--- src/rtl/alu_muldiv_if.sv ---
`default_nettype none
// ============================================================================
//  Module   : alu_muldiv_if
//  Brief    : Operand/opcode and result/handshake bundle between the control
//             unit, register-file read ports and the ALU with mul/div engine.
//  Revision : 1.0  initial release
// ============================================================================
interface alu_muldiv_if #(
    parameter int WIDTH = 32,
    parameter int OP_W  = 5
);
    logic [WIDTH-1:0] reg1;
    logic [WIDTH-1:0] reg2;
    logic [OP_W-1:0]  ALUop;
    logic             op_valid;
    logic [WIDTH-1:0] ALUresult;
    logic             wr_en;
    logic             stall;
    logic             busy;
    logic             done;
    logic             div_zero;

    modport master (
        output reg1, reg2, ALUop, op_valid,
        input  ALUresult, wr_en, stall, busy, done, div_zero
    );

    modport slave (
        input  reg1, reg2, ALUop, op_valid,
        output ALUresult, wr_en, stall, busy, done, div_zero
    );
endinterface
`default_nettype wire

--- src/rtl/alu_muldiv.sv ---
`default_nettype none
// ============================================================================
//  Module   : alu_muldiv
//  Brief    : Single-cycle MIPS ALU plus an iterative signed/unsigned
//             multiply/divide engine owning HI/LO, with busy/stall handshake.
//  Revision : 1.0  initial release
// ============================================================================
module alu_muldiv #(
    parameter int WIDTH = 32,
    parameter int BPC   = 1,
    parameter int OP_W  = 5
) (
    input  logic        clk,
    input  logic        rst_n,
    alu_muldiv_if.slave bus
);
    localparam int SH_W  = $clog2(WIDTH);
    localparam int STEPS = WIDTH / BPC;
    localparam int CNT_W = $clog2(STEPS + 1);

    localparam logic [OP_W-1:0] OP_AND   = OP_W'(5'h00);
    localparam logic [OP_W-1:0] OP_OR    = OP_W'(5'h01);
    localparam logic [OP_W-1:0] OP_ADD   = OP_W'(5'h02);
    localparam logic [OP_W-1:0] OP_LUI   = OP_W'(5'h03);
    localparam logic [OP_W-1:0] OP_MFLO  = OP_W'(5'h04);
    localparam logic [OP_W-1:0] OP_MFHI  = OP_W'(5'h05);
    localparam logic [OP_W-1:0] OP_SUB   = OP_W'(5'h06);
    localparam logic [OP_W-1:0] OP_SLT   = OP_W'(5'h07);
    localparam logic [OP_W-1:0] OP_SLL   = OP_W'(5'h08);
    localparam logic [OP_W-1:0] OP_SRA   = OP_W'(5'h09);
    localparam logic [OP_W-1:0] OP_DIV   = OP_W'(5'h0A);
    localparam logic [OP_W-1:0] OP_DIVU  = OP_W'(5'h0B);
    localparam logic [OP_W-1:0] OP_MULT  = OP_W'(5'h0C);
    localparam logic [OP_W-1:0] OP_MOVZ  = OP_W'(5'h0D);
    localparam logic [OP_W-1:0] OP_MULTU = OP_W'(5'h0E);
    localparam logic [OP_W-1:0] OP_MTHI  = OP_W'(5'h0F);
    localparam logic [OP_W-1:0] OP_MTLO  = OP_W'(5'h10);

    typedef enum logic [0:0] {
        ST_IDLE = 1'b0,
        ST_RUN  = 1'b1
    } state_t;

    state_t               state_q, state_d;
    logic [CNT_W-1:0]     cnt_q, cnt_d;
    logic [2*WIDTH-1:0]   acc_q, acc_d;
    logic [WIDTH-1:0]     dvs_q, dvs_d;
    logic                 is_div_q, is_div_d;
    logic                 neg_q, neg_d;
    logic                 rem_neg_q, rem_neg_d;
    logic [WIDTH-1:0]     hi_q, hi_d;
    logic [WIDTH-1:0]     lo_q, lo_d;
    logic                 done_q, done_d;
    logic                 div_zero_q, div_zero_d;

    logic                 w_op_md, w_op_div, w_op_signed, w_op_hilo;
    logic                 w_busy, w_stall;
    logic                 w_a_neg, w_b_neg;
    logic [WIDTH-1:0]     w_a_mag, w_b_mag;
    logic [SH_W-1:0]      w_shamt;
    logic [2*WIDTH-1:0]   w_acc_step;
    logic [WIDTH:0]       w_rem_sh, w_diff, w_sum;
    logic [2*WIDTH-1:0]   w_mul_res;
    logic [WIDTH-1:0]     w_quo, w_rem;
    logic [WIDTH-1:0]     w_res;
    logic                 w_wr;

    assign w_op_div    = (bus.ALUop == OP_DIV) || (bus.ALUop == OP_DIVU);
    assign w_op_md     = w_op_div || (bus.ALUop == OP_MULT) || (bus.ALUop == OP_MULTU);
    assign w_op_signed = (bus.ALUop == OP_DIV) || (bus.ALUop == OP_MULT);
    assign w_op_hilo   = (bus.ALUop == OP_MFHI) || (bus.ALUop == OP_MFLO) ||
                         (bus.ALUop == OP_MTHI) || (bus.ALUop == OP_MTLO);

    assign w_busy  = (state_q == ST_RUN);
    assign w_stall = bus.op_valid && w_busy && (w_op_md || w_op_hilo);

    assign w_a_neg = w_op_signed && bus.reg1[WIDTH-1];
    assign w_b_neg = w_op_signed && bus.reg2[WIDTH-1];
    assign w_a_mag = w_a_neg ? -bus.reg1 : bus.reg1;
    assign w_b_mag = w_b_neg ? -bus.reg2 : bus.reg2;
    assign w_shamt = bus.reg2[SH_W-1:0];

    // acc holds {partial, multiplier} for mul and {remainder, dividend/quotient} for div
    always_comb begin
        w_acc_step = acc_q;
        w_rem_sh   = '0;
        w_diff     = '0;
        w_sum      = '0;
        for (int i = 0; i < BPC; i++) begin
            if (is_div_q) begin
                w_rem_sh = {w_acc_step[2*WIDTH-1:WIDTH], w_acc_step[WIDTH-1]};
                w_diff   = w_rem_sh - {1'b0, dvs_q};
                if (!w_diff[WIDTH]) begin
                    w_acc_step = {w_diff[WIDTH-1:0], w_acc_step[WIDTH-2:0], 1'b1};
                end else begin
                    w_acc_step = {w_rem_sh[WIDTH-1:0], w_acc_step[WIDTH-2:0], 1'b0};
                end
            end else begin
                w_sum      = {1'b0, w_acc_step[2*WIDTH-1:WIDTH]} +
                             (w_acc_step[0] ? {1'b0, dvs_q} : {(WIDTH+1){1'b0}});
                w_acc_step = {w_sum, w_acc_step[WIDTH-1:1]};
            end
        end
    end

    assign w_mul_res = neg_q     ? -w_acc_step                     : w_acc_step;
    assign w_quo     = neg_q     ? -w_acc_step[WIDTH-1:0]          : w_acc_step[WIDTH-1:0];
    assign w_rem     = rem_neg_q ? -w_acc_step[2*WIDTH-1:WIDTH]    : w_acc_step[2*WIDTH-1:WIDTH];

    always_comb begin
        state_d    = state_q;
        cnt_d      = cnt_q;
        acc_d      = acc_q;
        dvs_d      = dvs_q;
        is_div_d   = is_div_q;
        neg_d      = neg_q;
        rem_neg_d  = rem_neg_q;
        hi_d       = hi_q;
        lo_d       = lo_q;
        done_d     = 1'b0;
        div_zero_d = 1'b0;
        case (state_q)
            ST_IDLE: begin
                if (bus.op_valid && w_op_md) begin
                    if (w_op_div && (bus.reg2 == '0)) begin
                        // No iteration: results land at the accept edge
                        hi_d       = bus.reg1;
                        lo_d       = '1;
                        done_d     = 1'b1;
                        div_zero_d = 1'b1;
                    end else begin
                        state_d   = ST_RUN;
                        cnt_d     = CNT_W'(STEPS);
                        acc_d     = {{WIDTH{1'b0}}, w_a_mag};
                        dvs_d     = w_b_mag;
                        is_div_d  = w_op_div;
                        neg_d     = w_a_neg ^ w_b_neg;
                        rem_neg_d = w_a_neg;
                    end
                end else if (bus.op_valid && (bus.ALUop == OP_MTHI)) begin
                    hi_d = bus.reg1;
                end else if (bus.op_valid && (bus.ALUop == OP_MTLO)) begin
                    lo_d = bus.reg1;
                end
            end
            ST_RUN: begin
                acc_d = w_acc_step;
                cnt_d = cnt_q - CNT_W'(1);
                if (cnt_q == CNT_W'(1)) begin
                    state_d = ST_IDLE;
                    done_d  = 1'b1;
                    if (is_div_q) begin
                        hi_d = w_rem;
                        lo_d = w_quo;
                    end else begin
                        hi_d = w_mul_res[2*WIDTH-1:WIDTH];
                        lo_d = w_mul_res[WIDTH-1:0];
                    end
                end
            end
            default: state_d = ST_IDLE;
        endcase
    end

    always_ff @(posedge clk or negedge rst_n) begin
        if (!rst_n) begin
            state_q    <= ST_IDLE;
            cnt_q      <= '0;
            acc_q      <= '0;
            dvs_q      <= '0;
            is_div_q   <= 1'b0;
            neg_q      <= 1'b0;
            rem_neg_q  <= 1'b0;
            hi_q       <= '0;
            lo_q       <= '0;
            done_q     <= 1'b0;
            div_zero_q <= 1'b0;
        end else begin
            state_q    <= state_d;
            cnt_q      <= cnt_d;
            acc_q      <= acc_d;
            dvs_q      <= dvs_d;
            is_div_q   <= is_div_d;
            neg_q      <= neg_d;
            rem_neg_q  <= rem_neg_d;
            hi_q       <= hi_d;
            lo_q       <= lo_d;
            done_q     <= done_d;
            div_zero_q <= div_zero_d;
        end
    end

    always_comb begin
        w_res = '0;
        w_wr  = 1'b1;
        case (bus.ALUop)
            OP_AND:  w_res = bus.reg1 & bus.reg2;
            OP_OR:   w_res = bus.reg1 | bus.reg2;
            OP_ADD:  w_res = bus.reg1 + bus.reg2;
            OP_LUI:  w_res = {bus.reg2[WIDTH/2-1:0], {(WIDTH/2){1'b0}}};
            OP_MFLO: begin w_res = lo_q; w_wr = !w_stall; end
            OP_MFHI: begin w_res = hi_q; w_wr = !w_stall; end
            OP_SUB:  w_res = bus.reg1 - bus.reg2;
            OP_SLT:  w_res = {{(WIDTH-1){1'b0}}, ($signed(bus.reg1) < $signed(bus.reg2))};
            OP_SLL:  w_res = bus.reg1 << w_shamt;
            OP_SRA:  w_res = $unsigned($signed(bus.reg1) >>> w_shamt);
            OP_MOVZ: begin w_res = bus.reg1; w_wr = (bus.reg2 == '0); end
            default: w_wr = 1'b0;
        endcase
    end

    assign bus.ALUresult = w_res;
    assign bus.wr_en     = w_wr;
    assign bus.stall     = w_stall;
    assign bus.busy      = w_busy;
    assign bus.done      = done_q;
    assign bus.div_zero  = div_zero_q;
endmodule
`default_nettype wire
--- src/flat_wrapper.sv ---
// flat-port wrapper written by rule: the top's interface ports become plain ports
module alu_muldiv_flat 
#(
    parameter int WIDTH = 32,
    parameter int BPC   = 1,
    parameter int OP_W  = 5
)
  (clk, rst_n, bus_reg1, bus_reg2, bus_ALUop, bus_op_valid, bus_ALUresult, bus_wr_en, bus_stall, bus_busy, bus_done, bus_div_zero);
  alu_muldiv_if #(.WIDTH(WIDTH), .OP_W(OP_W)) bus_i ();
  input  logic clk;
  input  logic rst_n;
  input wire logic [$bits(bus_i.reg1)-1:0] bus_reg1;
  input wire logic [$bits(bus_i.reg2)-1:0] bus_reg2;
  input wire logic [$bits(bus_i.ALUop)-1:0] bus_ALUop;
  input wire logic [$bits(bus_i.op_valid)-1:0] bus_op_valid;
  output wire logic [$bits(bus_i.ALUresult)-1:0] bus_ALUresult;
  output wire logic [$bits(bus_i.wr_en)-1:0] bus_wr_en;
  output wire logic [$bits(bus_i.stall)-1:0] bus_stall;
  output wire logic [$bits(bus_i.busy)-1:0] bus_busy;
  output wire logic [$bits(bus_i.done)-1:0] bus_done;
  output wire logic [$bits(bus_i.div_zero)-1:0] bus_div_zero;
  assign bus_i.reg1 = bus_reg1;
  assign bus_i.reg2 = bus_reg2;
  assign bus_i.ALUop = bus_ALUop;
  assign bus_i.op_valid = bus_op_valid;
  assign bus_ALUresult = bus_i.ALUresult;
  assign bus_wr_en = bus_i.wr_en;
  assign bus_stall = bus_i.stall;
  assign bus_busy = bus_i.busy;
  assign bus_done = bus_i.done;
  assign bus_div_zero = bus_i.div_zero;
  alu_muldiv #(.WIDTH(WIDTH), .BPC(BPC), .OP_W(OP_W)) u_core (.clk(clk), .rst_n(rst_n), .bus(bus_i));
endmodule
--- config.mk ---
export PLATFORM = ihp-sg13g2
export DESIGN_NAME = alu_muldiv_flat
export DESIGN_NICKNAME = d
export VERILOG_FILES = /design/src/rtl/alu_muldiv_if.sv /design/src/rtl/alu_muldiv.sv /design/src/flat_wrapper.sv
export SDC_FILE = /design/constraint.sdc
export NUM_CORES = 1
export LEC_CHECK = 0
export BUFFER_PORTS_ARGS = -buffer_cell sg13g2_buf_2
export CORE_MARGIN = 18
export CORE_UTILIZATION = 40
export DETAILED_ROUTE_END_ITERATION = 8
export SYNTH_ARGS = -nofsm -noshare
export SYNTH_HDL_FRONTEND = slang
export SYNTH_SLANG_ARGS = --single-unit
--- constraint.sdc ---
create_clock -name clk -period 3.6 [get_ports clk]
set_input_delay 0.18 -clock clk [delete_from_list [all_inputs] [get_ports clk]]
set_output_delay 0.18 -clock clk [all_outputs]
set_load 0.02 [all_outputs]
==> results of run 1 <==
==> timing repair <==
item	4_1_cts	5_1_grt
hold buffers	0	0
setup buffers	2	34
resized for setup	1	25
setup endpoints to repair	24	56
pin swaps	3	28
==> registers in the layout, summed over array words and instances, names as in the netlist <==
signal               flops
u_core.acc_q            64
u_core.bus.busy          1
u_core.bus.div_zero      1
u_core.bus.done          1
u_core.cnt_q             6
u_core.dvs_q            32
u_core.hi_q             32
u_core.is_div_q          1
u_core.lo_q             32
u_core.neg_q             1
u_core.rem_neg_q         1
==> routing by layer <==
metal   wire [um]  vias up
Metal1          -    14285
Metal2      62900    14201
Metal3      60600     1772
Metal4      15100       44
Metal5        387        -
==> metrics by stage <==
stage | cells | TNS [ns] | total power, uW
final | 4208 | 0 | 19300
after global routing | 4208 | -0.224 | 20500
after CTS | 4174 | 0 | 18800
after detailed placement | 4111 | -3.19 | 16000
after global placement | 4111 | -1.07 | 15900
after floorplan | 4034 | 0 | 13500
==> layout by cell type, fill, tap and decap left out, types with 6 or more instances in the layout <==
cell type | netlist | layout
buf_1 | 381 | 502
nand2_1 | 455 | 455
o21ai_1 | 444 | 444
nor2_1 | 437 | 436
a21oi_1 | 300 | 296
xnor2_1 | 176 | 176
inv_1 | 159 | 171
mux2_1 | 171 | 171
dfrbpq_1 | 172 | 170
buf_2 | 106 | 149
nand3_1 | 148 | 148
a221oi_1 | 142 | 142
nor3_1 | 113 | 109
a22oi_1 | 109 | 109
a21o_1 | 103 | 102
and2_1 | 80 | 80
xor2_1 | 78 | 78
nand2b_1 | 70 | 69
nor2b_1 | 67 | 67
nand4_1 | 62 | 62
buf_16 | 3 | 49
or2_1 | 41 | 41
nor4_1 | 33 | 33
and3_1 | 24 | 23
and4_1 | 18 | 18
or3_1 | 17 | 17
nand3b_1 | 17 | 17
or4_1 | 14 | 14
buf_4 | 46 | 13
nor3_2 | 3 | 7
mux4_1 | 6 | 6
a21oi_2 | 2 | 6
==> kinds of logic after synthesis <==
kind of cell | count (synthesis) | share of synthesized area, %
buffers and inverters | 720 | 12.7
XOR/XNOR | 254 | 7.95
AND/OR/NAND/NOR | 1611 | 29.5
AO/OA/AOI/OAI | 1100 | 24.4
flip-flops | 172 | 18.2
multiplexers | 177 | 7.19
==> cells in the mapped netlist (67+ instances only) <==
cell type	instances
nand2_1	455
o21ai_1	444
nor2_1	437
buf_1	381
a21oi_1	300
xnor2_1	176
dfrbpq_1	172
mux2_1	171
inv_1	159
nand3_1	148
a221oi_1	142
nor3_1	113
a22oi_1	109
buf_2	106
a21o_1	103
and2_1	80
xor2_1	78
nand2b_1	70
nor2b_1	67
==> worst min path at each step <==
stage,endpoint,slack [ns]
3_5_place_dp,u_core.hi_q[8]$_DFFE_PN0P_,0.29
2_1_floorplan,u_core.hi_q[29]$_DFFE_PN0P_,0.26
6_report,u_core.dvs_q[31]$_DFFE_PN0P_,0.1
3_3_place_gp,u_core.hi_q[2]$_DFFE_PN0P_,0.28
5_1_grt,u_core.dvs_q[31]$_DFFE_PN0P_,0.07
4_1_cts,u_core.dvs_q[31]$_DFFE_PN0P_,0.05
==> power groups by stage <==
stage          sequential [uW]  combinational, uW  clock, uW
3_3_place_gp              4600              11300          0
6_report                  4610              11900       2760
5_1_grt                   4690              13000       2840
2_1_floorplan             4100               9360          0
3_5_place_dp              4590              11400          0
4_1_cts                   4580              11500       2750
==> area by class of cell <==
| cell class | instances | share of cell area, % |
|---|---|---|
| Sequential cell | 172 | 17.2 |
| Clock inverter | 12 | 0.133 |
| Inverter | 164 | 1.85 |
| Timing Repair Buffer | 669 | 10.8 |
| Multi-Input combinational cell | 3142 | 65.5 |
| Clock buffer | 49 | 4.54 |
==> critical path, delay by kind of cell, from the launching register on <==
kind | cells | cell delay, ns
AO/OA/AOI/OAI | 8 | 1.12
flip-flops | 1 | 0.25
buffers and inverters | 5 | 0.66
multiplexers | 1 | 0.15
AND/OR/NAND/NOR | 7 | 0.98
XOR/XNOR | 1 | 0.19
==> impl_metrics.csv, run 1 <==
group,metric,value,unit
power,internal_power,10600,uW
synth,yosysSeqAreaShare,18.2,%
power,p_per_area,394,nW/um2
synth,synth_flop_cell,"dfrbpq_1",
sta,whs,0.0994,ns
power,swShare,44.9,%
critical_path,r2r_setup_slack,0.12,ns
clocking,cts_tree,"built",
power,power.share.clock,14.3,%
route,drt-total-wl,139000,um
global_routing,grt_most_used_layer,"Metal2",
placement,place_ws,-0.124,ns
global_routing,grtUsagemetal2,29.4,%
global_routing,grt_use_metal4,1.71,%
floorplan,coreArea,114000,um2
layout,postLayoutCoreUtil,42.9,%
power,p_sw,8670,uW
layout,syn_to_final_growth,5.73,%
status,status,"finished, violations left",
critical_path,crit_chain,"nand2b_2 -> o21ai_1 -> a22oi_1 -> nand4_1 -> buf_2 -> a21oi_2 -> a221oi_1 -> buf_2 -> or4_1 -> and3_2 -> buf_8 -> mux2_1 -> a221oi_1 -> buf_2 -> nand4_1 -> buf_1 -> or3_1 -> nand2_1 -> a22oi_1 -> xnor2_1 -> a21oi_1 -> o21ai_1",
floorplan,rows,89,
floorplan,die_area,142000,um2
placement,gp_congestion,0.601,
sta,drv_fanout,1,
min_path,min_path_cells,3,
synth,syn_inst,4034,
power,seqPwrFrac,23.9,%
sta,clock_skew,0.0114,ns
sta,setup_viol,0,
critical_path,crit_required,3.76,ns
min_path,holdCritPathClass,"input port to flop",
clocking,htree_levels,5,
synth,yosysTopAreaCell,"dfrbpq_1",
sta,relSlewSlack,70.3,%
clocking,cts.sinks,172,
floorplan,num_io_pins,109,
layout,diodes,0,
critical_path,critPathLaunchType,"flop",
route,vias,30302,
route,drtAntennaViolNets,0,
sta,setup_slack,0.123,ns
synth,syn_nets,4106,
power,comb_power_share,61.8,%
critical_path,crit_top_cell,"buf_2",
critical_path,cp-end-kind,"flop",
sta,layout_min_cycle_time,3.48,ns
sta,finalCritPeriodShare,96.6,%
floorplan,initial_core_util,40.5,%
power,ir_drop,10.1,mV
clocking,cts_made_buffers,49,
clocking,cts_max_path_buffers,3,
critical_path,worstPathArrival,3.64,ns
global_routing,antenna_found_initial,0,
layout,nets,4270,
critical_path,crit_type,"flop to flop",
route,drc,0,
critical_path,critPathLaunch,"u_core.dvs_q[0]$_DFFE_PN0P_",
sta,slew_violations,0,
critical_path,crit_path_top_delay_cell,"dfrbpq_1",
power,leakage,4.27,uW
critical_path,cp_slowest_stage_delay,0.25,ns
placement,io_buffers,108,
global_routing,overflow,0,
min_path,hold_path_startpoint,"bus_reg2[31]",
layout,nFillCells,7398,
global_routing,grt_usage,12.2,%
sta,rsz0062_at_grt,"yes",
layout,multiInputGateArea,32100,um2
synth,syn_area_per_cell,11.5,um2
clocking,clk_pin_slew,0.02,ns
synth,syn_area,46400,um2
route,avgViaCountPerCell,7.20,
floorplan,die_w,376,um
global_routing,grt_max_degree,17,
route,firstDrtPassIters,5,
clocking,clock-root-buffer,"buf_16",
sta,hold_viol,0,
route,wl_per_cell,33.0,um
sta,tightest_slew,0.744,ns
synth,ys_types,40,
placement,place_area,46300,um2
status,violations,"fanout limit",
job,drv_cap,0,
route,drtIter0Drc,2575,
layout,postLayoutCellArea,49000,um2
global_routing,grt_pass1_wl,202000,um
critical_path,cp-endpoint,"u_core.hi_q[15]$_DFFE_PN0P_",
synth,synth_warnings,1,
global_routing,grt_pass1_vias,27776,
critical_path,reg2reg_from,"u_core.dvs_q[0]$_DFFE_PN0P_",
synth,synth.area.top_cells,"dfrbpq_1 18%, o21ai_1 8.7%, nand2_1 7.1%, nor2_1 6.8%, mux2_1 6.7%",
layout,drive_above_1_share,5.99,%
critical_path,critical_path_peak_fanout,7,
global_routing,grt.metal3_usage,18.9,%
sta,max_freq,288,MHz
placement,hpwl,116000,um
synth,synth_top_area_share,18.2,%
floorplan,die_y,376,um
critical_path,rr_worst_depth,22,
floorplan,taps,0,
synth,yosys_register_bits,172,
layout,seq_area,8430,um2
clocking,clkLatencyLatePin,0.30,ns
critical_path,r2r_end,"u_core.hi_q[15]$_DFFE_PN0P_",
(Power assumes the default switching activity.)
==> run 2, diff against run 1 <==
- BUFFER_PORTS_ARGS: -buffer_cell sg13g2_buf_2 -> -buffer_cell sg13g2_buf_1
- CORE_ASPECT_RATIO: default -> 0.5
- CTS_BUF_LIST: default -> sg13g2_buf_4 sg13g2_buf_8 sg13g2_buf_16
==> run 2 against run 1 <==
  * The flow still finishes with violations (fanout limit)
  * Non-clock buffer count increased by 11
  * Wire length increased by 1.2%
  * Total power increased by 1.1%
  * Flip-flop and latch count unchanged
  * Cell area decreased by 0.19%
  * Clock-buffer cell count unchanged
  * Sequential share of layout area about the same
  * Sequential power increased by 0.9%
  * Combinational power about the same
  * Core utilization decreased by 0.16 points
  * Critical endpoint is now u_core.hi_q[23]$_DFFE_PN0P_
  * Highest routed layer unchanged
==> impl_metrics.csv, run 2 (synthesis results as in run 1) <==
group,metric,value,unit
critical_path,crit_type,"flop to flop",
power,swShare,45.4,%
sta,finalCritPeriodShare,96.4,%
sta,tightest_slew,0.595,ns
critical_path,cp-endpoint,"u_core.hi_q[23]$_DFFE_PN0P_",
layout,syn_to_final_growth,5.53,%
clocking,clock-root-buffer,"buf_16",
sta,setup_slack,0.129,ns
global_routing,grt_max_degree,17,
clocking,cts.sinks,172,
critical_path,cp-end-kind,"flop",
power,leakage,4.30,uW
layout,diodes,0,
power,p_sw,8860,uW
sta,clock_skew,0.00526,ns
min_path,holdCritPathClass,"input port to flop",
global_routing,grt_usage,12.2,%
layout,postLayoutCoreUtil,42.7,%
route,wl_per_cell,33.3,um
power,power.share.clock,14.3,%
sta,drv_fanout,1,
layout,nets,4281,
global_routing,grt_most_used_layer,"Metal2",
critical_path,critPathLaunchType,"flop",
placement,io_buffers,108,
floorplan,num_io_pins,109,
power,internal_power,10700,uW
placement,hpwl,117000,um
critical_path,reg2reg_from,"u_core.acc_q[59]$_DFFE_PN0P_",
clocking,cts_made_buffers,49,
clocking,cts_max_path_buffers,3,
clocking,holdBufCountCts,0,
global_routing,grt_pass1_wl,206000,um
critical_path,rr_worst_depth,23,
clocking,htree_levels,5,
placement,dp.cells,4100,
global_routing,grt_use_metal4,0.897,%
critical_path,r2r_end,"u_core.hi_q[23]$_DFFE_PN0P_",
floorplan,initial_core_util,40.5,%
status,violations,"fanout limit",
floorplan,die_w,517,um
route,drc,0,
power,p_per_area,399,nW/um2
layout,nFillCells,7374,
power,ir_drop,15.1,mV
layout,largest_reg_flops,64,
sta,whs,0.159,ns
critical_path,r2r_setup_slack,0.13,ns
layout,layout.cells.most_common,"buf_1",
global_routing,overflow,0,
job,drv_cap,0,
clocking,clk_pin_slew,0.02,ns
floorplan,die_y,277,um
global_routing,grtUsagemetal2,28.4,%
sta,hold_viol,0,
floorplan,die_area,143000,um2
placement,place_ws,-0.0863,ns
layout,drive_above_1_share,3.53,%
floorplan,coreArea,115000,um2
floorplan,taps,0,
critical_path,crit_required,3.77,ns
critical_path,critPathLaunch,"u_core.acc_q[59]$_DFFE_PN0P_",
sta,slew_violations,0,
sta,max_freq,288,MHz
power,seqPwrFrac,23.8,%
sta,relSlewSlack,76.3,%
route,avgViaCountPerCell,7.18,
route,drt-total-wl,141000,um
global_routing,grt_pass1_vias,28069,
clocking,cts_tree,"built",
route,drtIter0Drc,2925,
route,firstDrtPassIters,5,
layout,final_cell_mix,"623 x buf_1, 454 x nand2_1, 444 x o21ai_1, 434 x nor2_1, 295 x a21oi_1",
critical_path,critical_path_peak_fanout,6,
status,status,"finished, violations left",
route,drtAntennaViolNets,0,
critical_path,worstPathArrival,3.64,ns
sta,layout_min_cycle_time,3.47,ns
clocking,clkLatencyLatePin,0.29,ns
global_routing,grt.metal3_usage,20.2,%
power,comb_power_share,62.0,%
sta,setup_viol,0,
global_routing,antenna_found_initial,0,
layout,final_cells,4219,
route,vias,30305,
layout,top_register,"u_core.acc_q",
placement,gp_congestion,0.556,
floorplan,rows,63,
min_path,min_path_cells,3,
## run 2: cell count changes in the layout (fill, tap and decap cells not counted), moves of 2 or more
cell,delta
buf_1,+121
buf_2,-108
buf_4,-2
nor2_1,-2
nor2_2,+2
nor4_1,-2
nor4_2,+2
## run 2: per-layer routing
metal   routed length [um]  vias up
Metal4               13300       33
Metal3               64900     1788
Metal5                 376        -
Metal2               62000    14187
Metal1                   -    14297
## run 2: stage by stage
step	total power (uW)	area, um2	setup TNS [ns]
finish	19500	48900	0
global route	20700	48900	-0.355
CTS	18800	48400	0
detailed placement	15800	46000	-0.477
global placement	15700	46000	-0.0698
floorplan	13500	46400	0
## run 2: final cells by class
cell class | count | area, um2 | area share (%)
Sequential cell | 172 | 8430 | 17.2
Clock buffer | 49 | 2220 | 4.54
Inverter | 164 | 905 | 1.85
Clock inverter | 12 | 65.3 | 0.134
Timing Repair Buffer | 680 | 5170 | 10.6
Multi-Input combinational cell | 3142 | 32100 | 65.7
## run 2: how the worst min path moves through the flow
| stage | to | from |
|---|---|---|
| 6_report | u_core.dvs_q[31]$_DFFE_PN0P_ | bus_reg2[31] |
| 3_3_place_gp | u_core.hi_q[2]$_DFFE_PN0P_ | u_core.hi_q[2]$_DFFE_PN0P_ |
| 5_1_grt | u_core.dvs_q[31]$_DFFE_PN0P_ | bus_reg2[31] |
| 3_5_place_dp | u_core.hi_q[4]$_DFFE_PN0P_ | u_core.hi_q[4]$_DFFE_PN0P_ |
| 2_1_floorplan | u_core.hi_q[29]$_DFFE_PN0P_ | u_core.hi_q[29]$_DFFE_PN0P_ |
| 4_1_cts | u_core.dvs_q[31]$_DFFE_PN0P_ | bus_reg2[31] |
## run 2: power by group through the flow
| stage | Combinational [uW] | Sequential (uW) | Clock (uW) |
|---|---|---|---|
| 2_1_floorplan | 9360 | 4100 | 0 |
| 3_3_place_gp | 11000 | 4610 | 0 |
| 3_5_place_dp | 11200 | 4610 | 0 |
| 4_1_cts | 11400 | 4610 | 2770 |
| 5_1_grt | 13200 | 4710 | 2850 |
| 6_report | 12100 | 4650 | 2780 |
## run 2: worst max-delay path, cell delays in order (launching register included)
cell,delay [ns]
dfrbpq_1,0.28
nor2b_1,0.10
nor4_1,0.16
nand4_1,0.14
buf_2,0.12
nand3_1,0.05
nor3_1,0.05
or3_1,0.19
a221oi_1,0.22
buf_1,0.12
and3_2,0.19
buf_1,0.11
buf_8,0.08
mux2_1,0.16
a22oi_1,0.10
buf_2,0.12
nand2_1,0.09
buf_1,0.14
o21ai_1,0.18
a22oi_1,0.16
o21ai_1,0.17
xnor2_1,0.19
a21oi_1,0.10
a21o_1,0.11
## run 2: what timing repair did
action                     4_1_cts  5_1_grt
pin swaps                        8       32
gates resized for setup          3       27
setup buffers                   11       47
setup endpoints to repair       14       33
==> run 3, diff against run 2 <==
- MAX_ROUTING_LAYER: default -> Metal4
==> run 3 against run 2 <==
  * The run still ends with fanout limit unresolved
  * Clock skew is 0.00053 ns higher
  * Wire length about the same
  * Register-to-register slack got worse by 0.02 ns
  * Worst setup slack worse by 0.018 ns
  * Critical path depth decreased by 2
  * Core utilization about the same
  * Total power fell by 0.25%
  * Die area unchanged
  * First-iteration DRC count is 2.7% lower
  * Non-clock buffer count shrank 6
  * Hold slack lost 0.0047 ns
  * Cell area down 0.11%
==> impl_metrics.csv, run 3 (synthesis results as in run 1) <==
group,metric,value,unit
floorplan,taps,0,
sta,max_freq,287,MHz
sta,finalCritPeriodShare,96.9,%
sta,drv_fanout,1,
critical_path,crit_type,"flop to flop",
layout,seq_area,8430,um2
critical_path,crit_top_cell,"buf_1",
power,power,19500,uW
global_routing,grt_pass1_vias,28307,
clocking,cts_made_buffers,49,
layout,top_register,"u_core.acc_q",
sta,setup_viol,0,
layout,layout.cells.most_common,"buf_1",
layout,final_cell_mix,"618 x buf_1, 454 x nand2_1, 444 x o21ai_1, 434 x nor2_1, 295 x a21oi_1",
placement,place_ws,-0.0863,ns
clocking,cts_tree,"built",
sta,layout_min_cycle_time,3.49,ns
power,power.share.clock,14.3,%
floorplan,rows,63,
layout,drive_above_1_share,3.47,%
job,drv_cap,0,
sta,setup_slack,0.111,ns
placement,gp_congestion,0.693,
global_routing,overflow,0,
floorplan,initial_core_util,40.5,%
route,firstDrtPassIters,6,
layout,syn_to_final_growth,5.41,%
min_path,holdCritPathClass,"input port to flop",
floorplan,die_area,143000,um2
placement,io_buffers,108,
layout,largest_reg_flops,64,
power,seqPwrFrac,23.8,%
power,p_sw,8870,uW
power,internal_power,10600,uW
clocking,htree_levels,5,
sta,hold_viol,0,
sta,tightest_slew,0.574,ns
sta,slew_violations,0,
clocking,cts.sinks,172,
clocking,holdBufCountCts,0,
route,drtIter0Drc,2847,
critical_path,worstPathArrival,3.66,ns
floorplan,num_io_pins,109,
power,ir_drop,17.6,mV
power,swShare,45.5,%
sta,relSlewSlack,77.1,%
placement,hpwl,117000,um
critical_path,crit_path_top_delay_cell,"dfrbpq_1",
clocking,clk_pin_slew,0.02,ns
global_routing,grt_usage,16.8,%
power,leakage,4.30,uW
floorplan,die_w,517,um
route,drtAntennaViolNets,0,
floorplan,die_y,277,um
clocking,clock-root-buffer,"buf_16",
floorplan,coreArea,115000,um2
global_routing,grt_max_degree,17,
critical_path,crit_chain,"nor2b_1 -> nor4_1 -> nand4_1 -> buf_2 -> nand3_1 -> nor3_1 -> or3_1 -> a221oi_1 -> buf_1 -> and3_2 -> buf_1 -> mux2_1 -> a22oi_1 -> nand2_1 -> buf_1 -> o21ai_1 -> a22oi_1 -> o21ai_1 -> xnor2_1 -> a21oi_1 -> a21o_1",
critical_path,cp_slowest_stage_delay,0.28,ns
layout,final_cells,4213,
clocking,clkLatencyLatePin,0.29,ns
status,violations,"fanout limit",
sta,rsz0062_at_grt,"yes",
layout,nFillCells,7382,
layout,nets,4275,
placement,dp.cells,4100,
global_routing,grt_pass1_wl,207000,um
global_routing,antenna_found_initial,0,
critical_path,cp-end-kind,"flop",
critical_path,critical_path_peak_fanout,6,
power,comb_power_share,61.9,%
critical_path,critPathTopFamily,"compound AO/OA/AOI/OAI gates",
route,drt-total-wl,141000,um
layout,diodes,0,
clocking,cts_max_path_buffers,3,
route,wl_per_cell,33.4,um
route,avgViaCountPerCell,7.22,
route,drc,0,
status,status,"finished, violations left",
critical_path,critPathBufInv,4,
power,p_per_area,399,nW/um2
critical_path,critPathLaunchType,"flop",
sta,clock_skew,0.00579,ns
layout,multiInputGateArea,32100,um2
route,vias,30418,
critical_path,crit_required,3.77,ns
run 3: cell count changes in the layout (fill, tap and decap cells not counted):
cell and change:
mux2_2 -1, nor3_1 +1, buf_2 -1, nor3_2 -1
buf_1 -5, mux2_1 +1
run 3: layer usage:
| layer | GRT usage, % | routed length, um |
|---|---|---|
| Metal2 | 28.2 | 62200 |
| Metal3 | 20.3 | 65300 |
| Metal4 | 0.987 | 13100 |
| Metal5 | - | 0 |
run 3: final timing paths:
kind,start,endpoint,cells after the start,slack (ns)
max in group asynchronous,rst_n,u_core.acc_q[57]$_DFFE_PN0P_,5,2.31
min in group asynchronous,rst_n,u_core.hi_q[15]$_DFFE_PN0P_,2,0.39
setup / recovery,u_core.acc_q[59]$_DFFE_PN0P_,u_core.hi_q[23]$_DFFE_PN0P_,21,0.11
hold reg to reg,u_core.hi_q[4]$_DFFE_PN0P_,u_core.hi_q[4]$_DFFE_PN0P_,2,0.29
setup reg to reg,u_core.acc_q[59]$_DFFE_PN0P_,u_core.hi_q[23]$_DFFE_PN0P_,21,0.11
hold / removal,bus_reg2[31],u_core.dvs_q[31]$_DFFE_PN0P_,3,0.15
run 3: through the flow:
step	setup TNS [ns]	hold WS (ns)	utilization (%)	cell area [um2]
floorplan	0	0.263	-	46400
CTS	0	0.128	42.2	48400
finish	0	0.154	42.7	48900
global route	-0.290	0.141	42.7	48900
global placement	-0.0698	0.286	40.2	46000
detailed placement	-0.477	0.286	40.2	46000
run 3: cell type report:
class,count,share of cell area (%)
Sequential cell,172,17.2
Multi-Input combinational cell,3142,65.7
Inverter,164,1.85
Clock buffer,49,4.55
Clock inverter,12,0.134
Timing Repair Buffer,674,10.5
run 3: repair_timing:
item,CTS,global route
gates resized for setup,3,25
cloned,0,0
endpoints found under the setup margin,14,33
setup buffers,11,41
pin swaps,8,31
run 3: worst register-to-register path, delay by kind of cell (launching register included):
kind,cells,stage delay (ns)
flip-flops,1,0.28
AND/OR/NAND/NOR,8,1.03
XOR/XNOR,1,0.18
buffers and inverters,4,0.53
multiplexers,1,0.20
AO/OA/AOI/OAI,7,1.14
run 3: power groups by stage:
stage	registers, uW	clock network [uW]	logic (uW)
2_1_floorplan	4100	0	9360
3_3_place_gp	4610	0	11000
3_5_place_dp	4610	0	11200
4_1_cts	4610	2770	11400
5_1_grt	4710	2850	13100
6_report	4650	2790	12000
